## src/rtl/bounce_counter.sv

```systemverilog
// Up/down sequencing counter for the LED bank: bounce, wrap-up, wrap-down and
// one-shot runs with endpoint dwell, pause and stop control.
module bounce_counter #(
  parameter int WIDTH   = 4,
  parameter int MIN_VAL = 0,
  parameter int MAX_VAL = 2**WIDTH-1,
  parameter int STEP    = 1,
  parameter int DWELL   = 0
) (
  input  logic             div_clk,
  input  logic             rst,
  input  logic             go_i,
  input  logic             stop_i,
  input  logic             pause_i,
  input  logic [1:0]       mode_i,
  output logic [WIDTH-1:0] count_o,
  output logic             dir_o,
  output logic             busy_o,
  output logic             wrap_o,
  output logic             done_o
);

  localparam logic [1:0] ST_IDLE = 2'd0;
  localparam logic [1:0] ST_UP   = 2'd1;
  localparam logic [1:0] ST_DOWN = 2'd2;
  localparam logic [1:0] ST_TURN = 2'd3;

  localparam logic [1:0] MODE_BOUNCE    = 2'd0;
  localparam logic [1:0] MODE_UP_WRAP   = 2'd1;
  localparam logic [1:0] MODE_DOWN_WRAP = 2'd2;
  localparam logic [1:0] MODE_ONE_SHOT  = 2'd3;

  localparam int DW_W = (DWELL > 0) ? $clog2(DWELL + 1) : 1;

  localparam logic [WIDTH-1:0] MIN_C    = WIDTH'(MIN_VAL);
  localparam logic [WIDTH-1:0] MAX_C    = WIDTH'(MAX_VAL);
  localparam logic [WIDTH-1:0] STEP_C   = WIDTH'(STEP);
  localparam logic [DW_W-1:0]  DWELL_M1 = (DWELL > 0) ? DW_W'(DWELL - 1) : '0;
  localparam logic             HAS_DWELL = (DWELL > 0);

  logic [1:0]       state_q, state_d;
  logic [1:0]       mode_q, mode_d;
  logic [WIDTH-1:0] count_q, count_d;
  logic             dir_q, dir_d;
  logic [DW_W-1:0]  dwell_q, dwell_d;
  logic             wrap_q, wrap_d;
  logic             done_q, done_d;

  logic [WIDTH:0]   up_sum;
  logic             up_clamp;
  logic [WIDTH-1:0] up_val;
  logic [WIDTH-1:0] down_room;
  logic             down_clamp;
  logic [WIDTH-1:0] down_val;
  logic             at_max;
  logic             at_min;
  logic             active;

  // Sum carries an extra bit; the down path compares remaining headroom
  // against STEP so the subtraction itself can never wrap below MIN_VAL.
  always_comb begin
    up_sum     = {1'b0, count_q} + {1'b0, STEP_C};
    up_clamp   = (up_sum >= {1'b0, MAX_C});
    up_val     = up_clamp ? MAX_C : up_sum[WIDTH-1:0];
    down_room  = count_q - MIN_C;
    down_clamp = (down_room <= STEP_C);
    down_val   = down_clamp ? MIN_C : (count_q - STEP_C);
    at_max     = (count_q == MAX_C);
    at_min     = (count_q == MIN_C);
    active     = (state_q != ST_IDLE);
  end

  always_comb begin
    state_d = state_q;
    mode_d  = mode_q;
    count_d = count_q;
    dir_d   = dir_q;
    dwell_d = dwell_q;
    wrap_d  = 1'b0;
    done_d  = 1'b0;

    if (active && stop_i) begin
      state_d = ST_IDLE;
    end else if (active && pause_i) begin
      state_d = state_q;
    end else begin
      case (state_q)
        ST_IDLE: begin
          if (go_i) begin
            mode_d = mode_i;
            if (mode_i == MODE_DOWN_WRAP) begin
              count_d = MAX_C;
              dir_d   = 1'b1;
              state_d = ST_DOWN;
            end else begin
              count_d = MIN_C;
              dir_d   = 1'b0;
              state_d = ST_UP;
            end
          end
        end

        ST_UP: begin
          if (!at_max) begin
            count_d = up_val;
          end else begin
            case (mode_q)
              MODE_BOUNCE: begin
                if (HAS_DWELL) begin
                  dwell_d = DWELL_M1;
                  state_d = ST_TURN;
                end else begin
                  dir_d   = 1'b1;
                  state_d = ST_DOWN;
                end
              end
              MODE_UP_WRAP: begin
                count_d = MIN_C;
                wrap_d  = 1'b1;
              end
              MODE_ONE_SHOT: begin
                done_d  = 1'b1;
                state_d = ST_IDLE;
              end
              default: state_d = ST_IDLE;
            endcase
          end
        end

        ST_DOWN: begin
          if (!at_min) begin
            count_d = down_val;
          end else begin
            case (mode_q)
              MODE_BOUNCE: begin
                if (HAS_DWELL) begin
                  dwell_d = DWELL_M1;
                  state_d = ST_TURN;
                end else begin
                  dir_d   = 1'b0;
                  state_d = ST_UP;
                end
              end
              MODE_DOWN_WRAP: begin
                count_d = MAX_C;
                wrap_d  = 1'b1;
              end
              default: state_d = ST_IDLE;
            endcase
          end
        end

        // dir still names the direction we arrived from until the dwell ends.
        ST_TURN: begin
          if (dwell_q == '0) begin
            state_d = dir_q ? ST_UP : ST_DOWN;
            dir_d   = ~dir_q;
          end else begin
            dwell_d = dwell_q - 1'b1;
          end
        end

        default: state_d = ST_IDLE;
      endcase
    end
  end

  always_ff @(posedge div_clk or posedge rst) begin
    if (rst) begin
      state_q <= ST_IDLE;
      mode_q  <= MODE_BOUNCE;
      count_q <= MIN_C;
      dir_q   <= 1'b0;
      dwell_q <= '0;
      wrap_q  <= 1'b0;
      done_q  <= 1'b0;
    end else begin
      state_q <= state_d;
      mode_q  <= mode_d;
      count_q <= count_d;
      dir_q   <= dir_d;
      dwell_q <= dwell_d;
      wrap_q  <= wrap_d;
      done_q  <= done_d;
    end
  end

  assign count_o = count_q;
  assign dir_o   = dir_q;
  assign busy_o  = (state_q != ST_IDLE);
  assign wrap_o  = wrap_q;
  assign done_o  = done_q;

endmodule

```

## config.mk

```make
export PLATFORM = asap7
export DESIGN_NAME = bounce_counter
export DESIGN_NICKNAME = d
export VERILOG_FILES = /design/src/rtl/bounce_counter.sv
export SDC_FILE = /design/constraint.sdc
export NUM_CORES = 1
export LEC_CHECK = 0
export ABC_AREA = 1
export BUFFER_PORTS_ARGS = -buffer_cell BUFx4_ASAP7_75t_R
export CAP_MARGIN = 40
export CORE_MARGIN = 1
export CORE_UTILIZATION = 52
export CORNER = BC
export CTS_BUF_LIST = BUFx4_ASAP7_75t_R BUFx8_ASAP7_75t_R BUFx16f_ASAP7_75t_R
export DETAILED_ROUTE_END_ITERATION = 16
export HOLD_SLACK_MARGIN = 6.0
export PLACE_DENSITY = 0.77
export SLEW_MARGIN = 20
export SYNTH_ARGS = -nofsm -noshare
export SYNTH_HDL_FRONTEND = slang
export SYNTH_SLANG_ARGS = --single-unit
export TNS_END_PERCENT = 10
```

## constraint.sdc

```tcl
# times in ps, capacitances in fF
create_clock -name div_clk -period 160 [get_ports div_clk]
set_input_delay 48 -clock div_clk [delete_from_list [all_inputs] [get_ports div_clk]]
set_output_delay 48 -clock div_clk [all_outputs]
set_load 1 [all_outputs]
```

# --- Word level (Yosys, flattened, before mapping) ---
# Cells that the tools add are included.
totals:
  input_bits: 7
  elab_cells: 91
  mem_bits_ro: 0
  regBits: 12
  out_inout_bits: 8
  latchBits: 0
  memories: 0
  ram_bits: 0
op_classes:
  n_mul: 0
  reduce_logical: 12
  n_mux: 41
  order_cmp: 2
  div_mod_pow: 0
  shift: 0
  n_eq_ne: 23
  n_addsub: 3
  bitwise: 3
ops:
  columns: ["cell", "count"]
  rows:
  - ["2-to-1 mux 4 bit", 8]
  - ["!= test 3 bit, second input constant", 7]
  - ["2-to-1 mux 1 bit", 19]
  - ["2-to-1 mux 2 bit", 8]
  - ["!= test 2 bit, second input constant", 6]
  - ["case mux 4 bit (3 select lines)", 1]
  - ["== test 2 bit, second input constant", 5]
  - ["case mux 2 bit (2 select lines)", 2]
  - ["case mux 2 bit (4 select lines)", 1]
  - ["AND reduction 8 bit", 1]
  - ["AND reduction 7 bit", 1]
  - ["AND reduction 6 bit", 1]
  - ["adder 4 x 1 -> 5 bit, second input constant", 1]
  - [">= comparator 5 x 4 -> 1 bit, second input constant", 1]
  - ["== test 2 x 1 -> 1 bit, second input constant", 2]
  - ["== test 4 bit, second input constant", 1]
  - ["<= comparator 4 x 1 -> 1 bit, second input constant", 1]
  - ["logical NOT 2 bit", 2]
  - ["logical NOT 4 bit", 1]
  - ["case mux 1 bit (4 select lines)", 1]
  - ["AND reduction 4 bit", 1]
  - ["subtractor 4 x 1 -> 4 bit, second input constant", 1]
  - ["!= test 3 x 2 -> 1 bit, second input constant", 1]
  - ["NOT 1 bit", 3]
  - ["other kinds (7)", 8]

# --- Logic depth before layout (Yosys ltp) ---
# Gate-level depths: netlist of run 1.
logic_depth:
  ltp_word: 6
  mapped_depth: 8
  depth_no_buf: 7

# --- Worst setup path before layout of run 1 ---
# Ideal clock, no wire load.
synth_timing:
  path_type: "register -> register"
  startpoint: "register count_q[0], in the netlist count_o[0]"
  endpoint: "register dir_q, in the netlist dir_o"
  path_stages_with_launch: 7
  setup_slack_ps: -9.0
  arrival_ps: 153.9
  n_path_buf: 0
  required_time_ps: 144.9
  setup_ps: 15.1
  synth_period_minus_slack_ps: 169.0
  cell_sequence: "DFFASRHQNx1 > NAND2x2 > NOR2x2 > NAND2x2 > AOI21x1 > AO21x1 > NAND2x1"
synth_between:
  elab_chain_len: 3
  word_cells_on_any_way: 5
  cone_classes: "eq/ne: 3; reduce/logical: 2"
synth_rtl:
  columns: ["item", "line_no", "text"]
  rows:
  - ["start: declaration", "43", "logic [WIDTH-1:0] count_q, count_d;"]
  - ["start signal: assignment", "180", "count_q <= count_d;"]
  - ["== test 4 bit or logical NOT 4 bit (tied branches)", "68, 69", null]
  - ["!= test 2 bit (no source line)", null, null]
  - ["AND reduction 8 bit (no source line) (*)", null, null]
  - ["end signal: assignment", "181", "dir_q <= dir_d;"]
  - ["end: declaration", "44", "logic dir_q, dir_d;"]
# Every way passes the cells marked *; elsewhere a longest branch is shown, timed or not.
# A chain may end at the register's enable or synchronous reset.

# --- Worst setup path after layout of run 1 ---
layout_timing:
  startpoint: "register state_q[0]"
  endpoint: "register dir_q, in the netlist dir_o"
layout_between:
  elab_chain_len: 4
  word_cells_on_any_way: 17
  cone_classes: "eq/ne: 9; mux: 1; bitwise: 2; reduce/logical: 5"
layout_rtl:
  columns: ["item", "line_no", "text"]
  rows:
  - ["start: declaration", "41", "logic [1:0] state_q, state_d;"]
  - ["start signal: assignment", "178", "state_q <= state_d;"]
  - ["parallel branches: the longest is 4 deep, another holds AND reduction 8 bit", null, null]
# Several ways; the timed one is not identified.

==> reports/metrics.cfg, run 1 <==
[run_status]
status = finished with violations
violations = negative setup slack

[floorplanning]
placeableCoreArea_sq_um = 27.43
num_io_pins = 15
die_area_sq_um = 54.60
die_x_um = 7.389
std_cell_rows = 19
die-height_um = 7.389
start_util = 0.5508

[drt]
viasPerCell = 5.708
routedWlPerCell_um = 1.463
drtPass1Iterations = 2
vias = 1233
initialDrtViolationCount = 48
wirelength_um = 316
ant_nets = 0
drc = 0

[timing]
slew_headroom = 0.7737
rsz0062_at_grt = yes
hold_viol = 0
fmax_mhz = 5898
finalSetupViolCount = 10
final.setup_skew_ps = 1.073
maxSlewViolCount = 0
fin_ws_ps = -9.536
post-route-min-period_ps = 169.5
hold_slack_ps = 30.12
worstMarginPinSlew_ps = 72.40
fin_crit_sh = 1.060

[logic_synthesis]
synthAdderAreaFrac = 0
netlist_area_sq_um = 15.11
synth_warnings = 1
synth_compound_area_frac = 0.2751
syn_inst = 119
synth_cell_types = 24
yosysSeqAreaShare = 0.2761
synth-xor-area-share = 0
yosysTopAreaCell = DFFASRHQNx1
synthTopCellsByArea = DFFASRHQNx1, OAI21x1, AOI21x1
ys_ff_latch = 11
synthSimpleGateAreaFrac = 0.3243
synth_comb_area_leader = simple AND/OR/NAND/NOR gates
synth.avg_cell_area_sq_um = 0.1269
synth_top_area_share = 0.2761

[clocking]
cts_tree = done
clk_pin_slew_ps = 12
postCtsHoldBufs = 0
insertion_delay_ps = 36
clock-root-buffer = BUFx4
htreeDepth = 1
cts_made_buffers = 3
cts_max_path_buffers = 2
cts.sinks = 11

[critical_path]
cp-start-kind = register
path_max_fanout = 5
r2r_start = state_q[0]
reg2reg_depth = 8
cp.arrival_ps = 193
crit_path_end_kind = register
r2r_slack_ps = -10
critPathKind = register to register
rr_endpoint = dir_o
cp_data_required_time_ps = 184

[power]
netSwitchingPower_w = 0.0005916
p_comb_frac = 0.775
p_sw_frac = 0.4688
p_seq_frac = 0.148
clkPwrFrac = 0.077
finalPower_w = 0.001262
leakagePower_nw = 12.83
ir_drop_mv = 23.52
powerDensity_nw_per_um2 = 58050
p_int_w = 0.0006704

[finish]
final_common_cell = BUFx3
final_cell_mix = BUFx3, INVx1, OAI21x1
drive_above_1_share = 0.4494
syn2layout_area_growth_pct = 43.92
antenna_cells = 0
fillers = 126
fin_area_sq_um = 21.74
nNetsFinal = 186

[global_route]
grt_max_degree = 12
gr-total-overflow = 0
grt_pass1_wl_um = 543
grt_usage = 0.08275
grt_pass1_vias = 1274

[placed_design]
dpl.hpwl_um = 242.5
place_area_sq_um = 19.57
portBuffers = 14
place_congestion = 0.4694

[min_path]
hp-class = input pin to async pin

[job]
max_cap_viol_count = 0

## synth_stat cells, drive strengths merged
cell	instances
AND5	1
BUF	3
AOI21	9
DFFASRHQN	11
NOR3	3
TIEHI	1
AND2	3
AND4	1
NOR2	12
AO21	3
NAND3	5
AOI22	1
OAI21	17
INV	25
NAND2	15
AND3	2
OA21	7
## power by group through the flow
stage                     combinational [W]   clock, W  sequential [W]
final                              0.000978  0.0000971        0.000187
after global routing                0.00102   0.000103        0.000189
after CTS                          0.000966  0.0000983        0.000186
after detailed placement           0.000818          0        0.000201
after global placement             0.000806          0        0.000200
after floorplan                    0.000617          0        0.000205
## per-layer routing
layer / track usage / routed length, um
M7: 0 / 0
M6: 0 / 0
M5: 0.02529 / 7
M4: 0.02394 / 27
M3: 0.1813 / 169
M2: 0.1702 / 111
## state kept, by name, indices dropped and copies added, names as in the netlist
| register | cells |
|---|---|
| count_o | 4 |
| dir_o | 1 |
| done_o | 1 |
| mode_q | 2 |
| state_q | 2 |
| wrap_o | 1 |
## logic make-up (layout without fill, tap and decap cells)
kind of cell | Yosys count | after routing
AO/OA/AOI/OAI | 37 | 37
buffers and inverters | 28 | 77
flip-flops | 11 | 11
other | 1 | 11
AND/OR/NAND/NOR | 42 | 42
## metrics by stage
step                cells  utilization  setup slack, ps  TNS, ps
finish                216       0.7927           -9.536   -68.34
floorplan             129            -           -7.260   -34.54
global route          216       0.7927           -14.82   -120.3
detailed placement    200       0.7135           -5.846   -27.14
global placement      200       0.7135           -3.178   -12.17
CTS                   216       0.7900           -8.247   -51.83
## final cells by class
| class | count | area, sq um | area share |
|---|---|---|---|
| tie cells | 11 | 0.4811 | 0.02213 |
| flip-flops and latches | 11 | 4.170 | 0.1918 |
| inverters | 25 | 1.298 | 0.05969 |
| multi-input cells | 79 | 9.171 | 0.4219 |
| repair buffers | 48 | 5.103 | 0.2347 |
| clock buffers | 4 | 0.4082 | 0.01878 |
| well taps | 38 | 1.108 | 0.05097 |
## critical path: stages (launching register included)
cell and delay (ps):
DFFASRHQNx1 42, BUFx6f 17, BUFx12f 14, INVx5 6, NAND2x2 11, AOI21x1 16
AOI21x1 17, AO21x1 21, NAND2x1 8
## repair_timing
item,4_1_cts,5_1_grt
resized for setup,18,4
pin swaps,7,0
setup endpoints to repair,10,15
setup buffers,12,0
## worst max-delay path by stage
stage                from  cells past startpoint          to
3_5_place_dp   count_o[1]                      7  count_o[3]
2_1_floorplan  count_o[1]                      6       dir_o
3_3_place_gp   state_q[1]                      7       dir_o
5_1_grt        state_q[0]                      9  count_o[0]
4_1_cts        state_q[1]                      3      busy_o
6_report       state_q[0]                      8       dir_o
(Power assumes the default switching activity.)
==> run 2: changes to the inputs <==
--- a/config.mk
+++ b/config.mk
@@ -9,12 +9,12 @@
 export BUFFER_PORTS_ARGS = -buffer_cell BUFx4_ASAP7_75t_R
 export CAP_MARGIN = 40
 export CORE_MARGIN = 1
-export CORE_UTILIZATION = 52
+export CORE_UTILIZATION = 45
 export CORNER = BC
 export CTS_BUF_LIST = BUFx4_ASAP7_75t_R BUFx8_ASAP7_75t_R BUFx16f_ASAP7_75t_R
 export DETAILED_ROUTE_END_ITERATION = 16
 export HOLD_SLACK_MARGIN = 6.0
-export PLACE_DENSITY = 0.77
+export PLACE_DENSITY = 0.69
 export SLEW_MARGIN = 20
 export SYNTH_ARGS = -nofsm -noshare
 export SYNTH_HDL_FRONTEND = slang
==> reports/metrics.cfg, run 2 (synthesized netlist as in run 1, its figures left out) <==
[run_status]
status = finished with violations
violations = negative setup slack

[clocking]
clk_pin_slew_ps = 12
cts_made_buffers = 3
postCtsHoldBufs = 0
clock-root-buffer = BUFx4
cts.sinks = 11
htreeDepth = 1
insertion_delay_ps = 36
cts_tree = done
cts_max_path_buffers = 2

[critical_path]
crit_slowest_cell = DFFASRHQNx1
cpPeakStageDelay_ps = 42
worst-path-stages = 8
cp-start-kind = register
crit_path_end_kind = register
reg2reg_depth = 8
cp_data_required_time_ps = 183
cp.arrival_ps = 192
path_max_fanout = 5
cp.buffers_inverters = 3
worstPathCellList = BUFx6f -> BUFx6f -> INVx3 -> NAND2x2 -> AOI21x1 -> AOI21x1 -> AO21x1 -> NAND2x1
critPathKind = register to register
cp_top_family = compound AO/OA/AOI/OAI gates

[power]
p_sw_frac = 0.4640
netSwitchingPower_w = 0.0005863
ir_drop_mv = 26.72
powerDensity_nw_per_um2 = 57430
p_int_w = 0.0006772
clkPwrFrac = 0.075
leakagePower_nw = 12.90
p_comb_frac = 0.778
p_seq_frac = 0.147

[finish]
largest_reg_flops = 4
drive_above_1_share = 0.4560
final_cells = 224
fin_area_sq_um = 22.00
nNetsFinal = 190
syn2layout_area_growth_pct = 45.66
final_common_cell = BUFx3
final_cell_mix = BUFx3, INVx1, OAI21x1
final_util = 0.6779
fillers = 179
antenna_cells = 0

[floorplanning]
num_io_pins = 15
std_cell_rows = 21
die-height_um = 7.793
die_area_sq_um = 60.73
die_x_um = 7.793
start_util = 0.4654
placeableCoreArea_sq_um = 32.46

[drt]
drtPass1Iterations = 3
wl_m4_um = 26
m3WireLength_um = 159
wirelength_um = 308
initialDrtViolationCount = 25
drc = 0
routedWlPerCell_um = 1.375
wl_m2_um = 117
viasPerCell = 5.549
vias = 1243
ant_nets = 0

[timing]
hold_viol = 0
hold_slack_ps = 31.69
fin_crit_sh = 1.055
rsz0062_at_grt = yes
finalSetupViolCount = 10
slew_headroom = 0.7796
maxSlewViolCount = 0
fmax_mhz = 5925
final.setup_skew_ps = 1.267
worstMarginPinSlew_ps = 70.54
fin_ws_ps = -8.766
post-route-min-period_ps = 168.8

[job]
max_cap_viol_count = 0

[placed_design]
dp.cells = 207
portBuffers = 14
place_area_sq_um = 19.83
place_congestion = 0.4655
dpl.hpwl_um = 243.8

[min_path]
hp-class = input pin to async pin

[global_route]
grt_pass1_wl_um = 535
grt_max_degree = 12
grt_usage = 0.07013
grt_pass1_vias = 1208
gr-total-overflow = 0

## run 2: changes by cell type in the layout (fill, tap and decap cells not counted)
cell,delta
BUFx12f,-1
BUFx3,+4
BUFx4,+2
BUFx4f,-1
INVx1,+1
INVx2,-2
INVx3,+2
INVx5,-1
## run 2: final timing paths
path                             from  slack (ps)    endpoint
setup / recovery           state_q[0]          -9       dir_o
hold / removal                    rst          32  state_q[1]
setup reg to reg           state_q[0]          -9       dir_o
hold reg to reg                 dir_o          47       dir_o
max in group asynchronous         rst         115  count_o[2]
min in group div_clk        mode_i[1]          32   mode_q[1]
## run 2: routing by layer
metal,share of wire,GRT usage,vias to the layer above
M5,0.016,0.01599,0
M6,0,0,0
M3,0.52,0.1492,62
M2,0.38,0.1587,679
M4,0.084,0.01611,8
M7,0,0,-
M1,-,-,494
## run 2: layout make-up
type	instances	area (sq um)	area share
multi-input combinational	79	9.171	0.4168
timing repair buffer	52	5.278	0.2399
sequential	11	4.170	0.1895
inverter	25	1.268	0.05765
tap	42	1.225	0.05567
tie	11	0.4811	0.02187
clock buffer	4	0.4082	0.01856
## run 2: repair_timing
item	4_1_cts	5_1_grt
setup buffers	13	0
endpoints found under the setup margin	10	14
resized for setup	15	1
pin swaps	4	1
## run 2: stage by stage
stage	setup slack [ps]	setup TNS (ps)	power, W
after floorplan	-7.260	-34.54	0.0008221
after global placement	-3.993	-14.89	0.001016
after detailed placement	-5.395	-20.52	0.001026
after CTS	-8.189	-60.62	0.001259
after global routing	-14.16	-126.0	0.001307
final	-8.766	-74.11	0.001263
## run 2: power by group through the flow
stage / Combinational (W) / Sequential, W / Clock, W
floorplan: 0.000617 / 0.000205 / 0
global placement: 0.000814 / 0.000202 / 0
detailed placement: 0.000823 / 0.000203 / 0
CTS: 0.000980 / 0.000184 / 0.0000956
global route: 0.00102 / 0.000188 / 0.0000992
finish: 0.000983 / 0.000186 / 0.0000944
==> run 3: changes to the inputs <==
--- a/config.mk
+++ b/config.mk
@@ -14,7 +14,7 @@
 export CTS_BUF_LIST = BUFx4_ASAP7_75t_R BUFx8_ASAP7_75t_R BUFx16f_ASAP7_75t_R
 export DETAILED_ROUTE_END_ITERATION = 16
 export HOLD_SLACK_MARGIN = 6.0
-export PLACE_DENSITY = 0.69
+export PLACE_DENSITY = 0.66
 export SLEW_MARGIN = 20
 export SYNTH_ARGS = -nofsm -noshare
 export SYNTH_HDL_FRONTEND = slang
==> constraint.sdc (replaced) <==
# times in ps, capacitances in fF
create_clock -name div_clk -period 210 [get_ports div_clk]
set_input_delay 63 -clock div_clk [delete_from_list [all_inputs] [get_ports div_clk]]
set_output_delay 63 -clock div_clk [all_outputs]
set_load 1 [all_outputs]
==> reports/metrics.cfg, run 3 (synthesized netlist as in run 1, its figures left out) <==
[run_status]
status = finished, final reports clean

[floorplanning]
placeableCoreArea_sq_um = 32.46
die_area_sq_um = 60.73
num_io_pins = 15
die-height_um = 7.793
die_x_um = 7.793
std_cell_rows = 21
start_util = 0.4654

[finish]
largest_reg_flops = 4
fillers = 190
drive_above_1_share = 0.3061
nNetsFinal = 155
syn2layout_area_growth_pct = 20.85
final_util = 0.5624
antenna_cells = 0
seq_area_sq_um = 4.170
multiInputGateArea_sq_um = 9.054
final_cells = 189
final_common_cell = INVx1
final_cell_mix = INVx1, BUFx4, OAI21x1

[drt]
ant_nets = 0
drc = 0
viasPerCell = 5.476
drtPass1Iterations = 2
wirelength_um = 258
vias = 1035
routedWlPerCell_um = 1.365
initialDrtViolationCount = 9

[clocking]
post-cts-setup-buffer-count = 0
clk_pin_slew_ps = 12
cts_tree = done
postCtsHoldBufs = 0
insertion_delay_ps = 36
clock-root-buffer = BUFx4
htreeDepth = 1
cts.sinks = 11
cts_made_buffers = 3
cts_resized = 0
cts_max_path_buffers = 2

[critical_path]
r2r_start = count_o[0]
critPathKind = register to output pin
cp_data_required_time_ps = 147
path_max_fanout = 8
cp-start-kind = register
reg2reg_depth = 6
cp.arrival_ps = 139
crit_path_end_kind = output pin
crit_start = state_q[1]

[min_path]
hold_start = mode_i[1]
hp-class = input pin to register
hold-path-cell-count = 2

[placed_design]
dpl.hpwl_um = 207.1
place_congestion = 0.4782
portBuffers = 14
dp.cells = 185

[power]
leakagePower_nw = 9.127
ir_drop_mv = 16.41
powerDensity_nw_per_um2 = 41320

[timing]
finalSetupViolCount = 0
worstMarginPinSlew_ps = 71.25
setup_tns_ps = 0
maxSlewViolCount = 0
hold_slack_ps = 46.69
fin_crit_sh = 0.9630
post-route-min-period_ps = 202.2
fmax_mhz = 4945
slew_headroom = 0.7773
rsz0062_at_grt = no
hold_viol = 0
final.setup_skew_ps = 1.348

[global_route]
grt_pass1_vias = 1016
grt_max_degree = 12
gr-total-overflow = 0
grt_usage = 0.05877
grt_pass1_wl_um = 444

[job]
max_cap_viol_count = 0

run 3: metrics by stage:
stage	area [sq um]	setup slack, ps	total power [W]
4_1_cts	18.25	7.336	0.0007601
3_3_place_gp	17.85	32.48	0.0006815
6_report	18.25	7.769	0.0007543
2_1_floorplan	15.54	41.02	0.0006264
3_5_place_dp	17.85	30.99	0.0006860
5_1_grt	18.25	3.373	0.0007859
run 3: final timing paths:
| path | to | slack, ps |
|---|---|---|
| max in group asynchronous | mode_q[0] | 151 |
| worst max-delay path | busy_o | 8 |
| worst min register to register | dir_o | 47 |
| min in group asynchronous | wrap_o | 47 |
| worst max register to register | dir_o | 30 |
| worst min-delay path | mode_q[1] | 47 |
run 3: metal layers:
layer	track usage	up-vias	share of wire	wire length, um
M4	0.01961	9	0.058	15
M3	0.1164	29	0.50	128
M5	0.02180	0	0.031	8
M6	0	0	0	0
M2	0.1305	573	0.41	106
M7	0	-	0	0
M1	-	424	-	-
run 3: critical path: stages (launching register included):
cell and delay (ps):
DFFASRHQNx1 38, BUFx3 25, NAND2x2 17, BUFx4 21
run 3: area by class of cell:
class,instances,share of cell area
Timing Repair Buffer,17,0.09265
Tie cell,11,0.02636
Clock buffer,4,0.02236
Inverter,25,0.06709
Tap cell,42,0.06709
Multi-Input combinational cell,79,0.4960
Sequential cell,11,0.2284
run 3: power breakdown:
part | internal, W | leakage (nW) | total [W] | switching (W)
Combinational | 0.000198 | 7.60 | 0.000526 | 0.000328
Clock | 0.0000452 | 0.304 | 0.0000730 | 0.0000278
Sequential | 0.000116 | 1.23 | 0.000155 | 0.0000385
Total | 0.000360 | 9.13 | 0.000754 | 0.000394
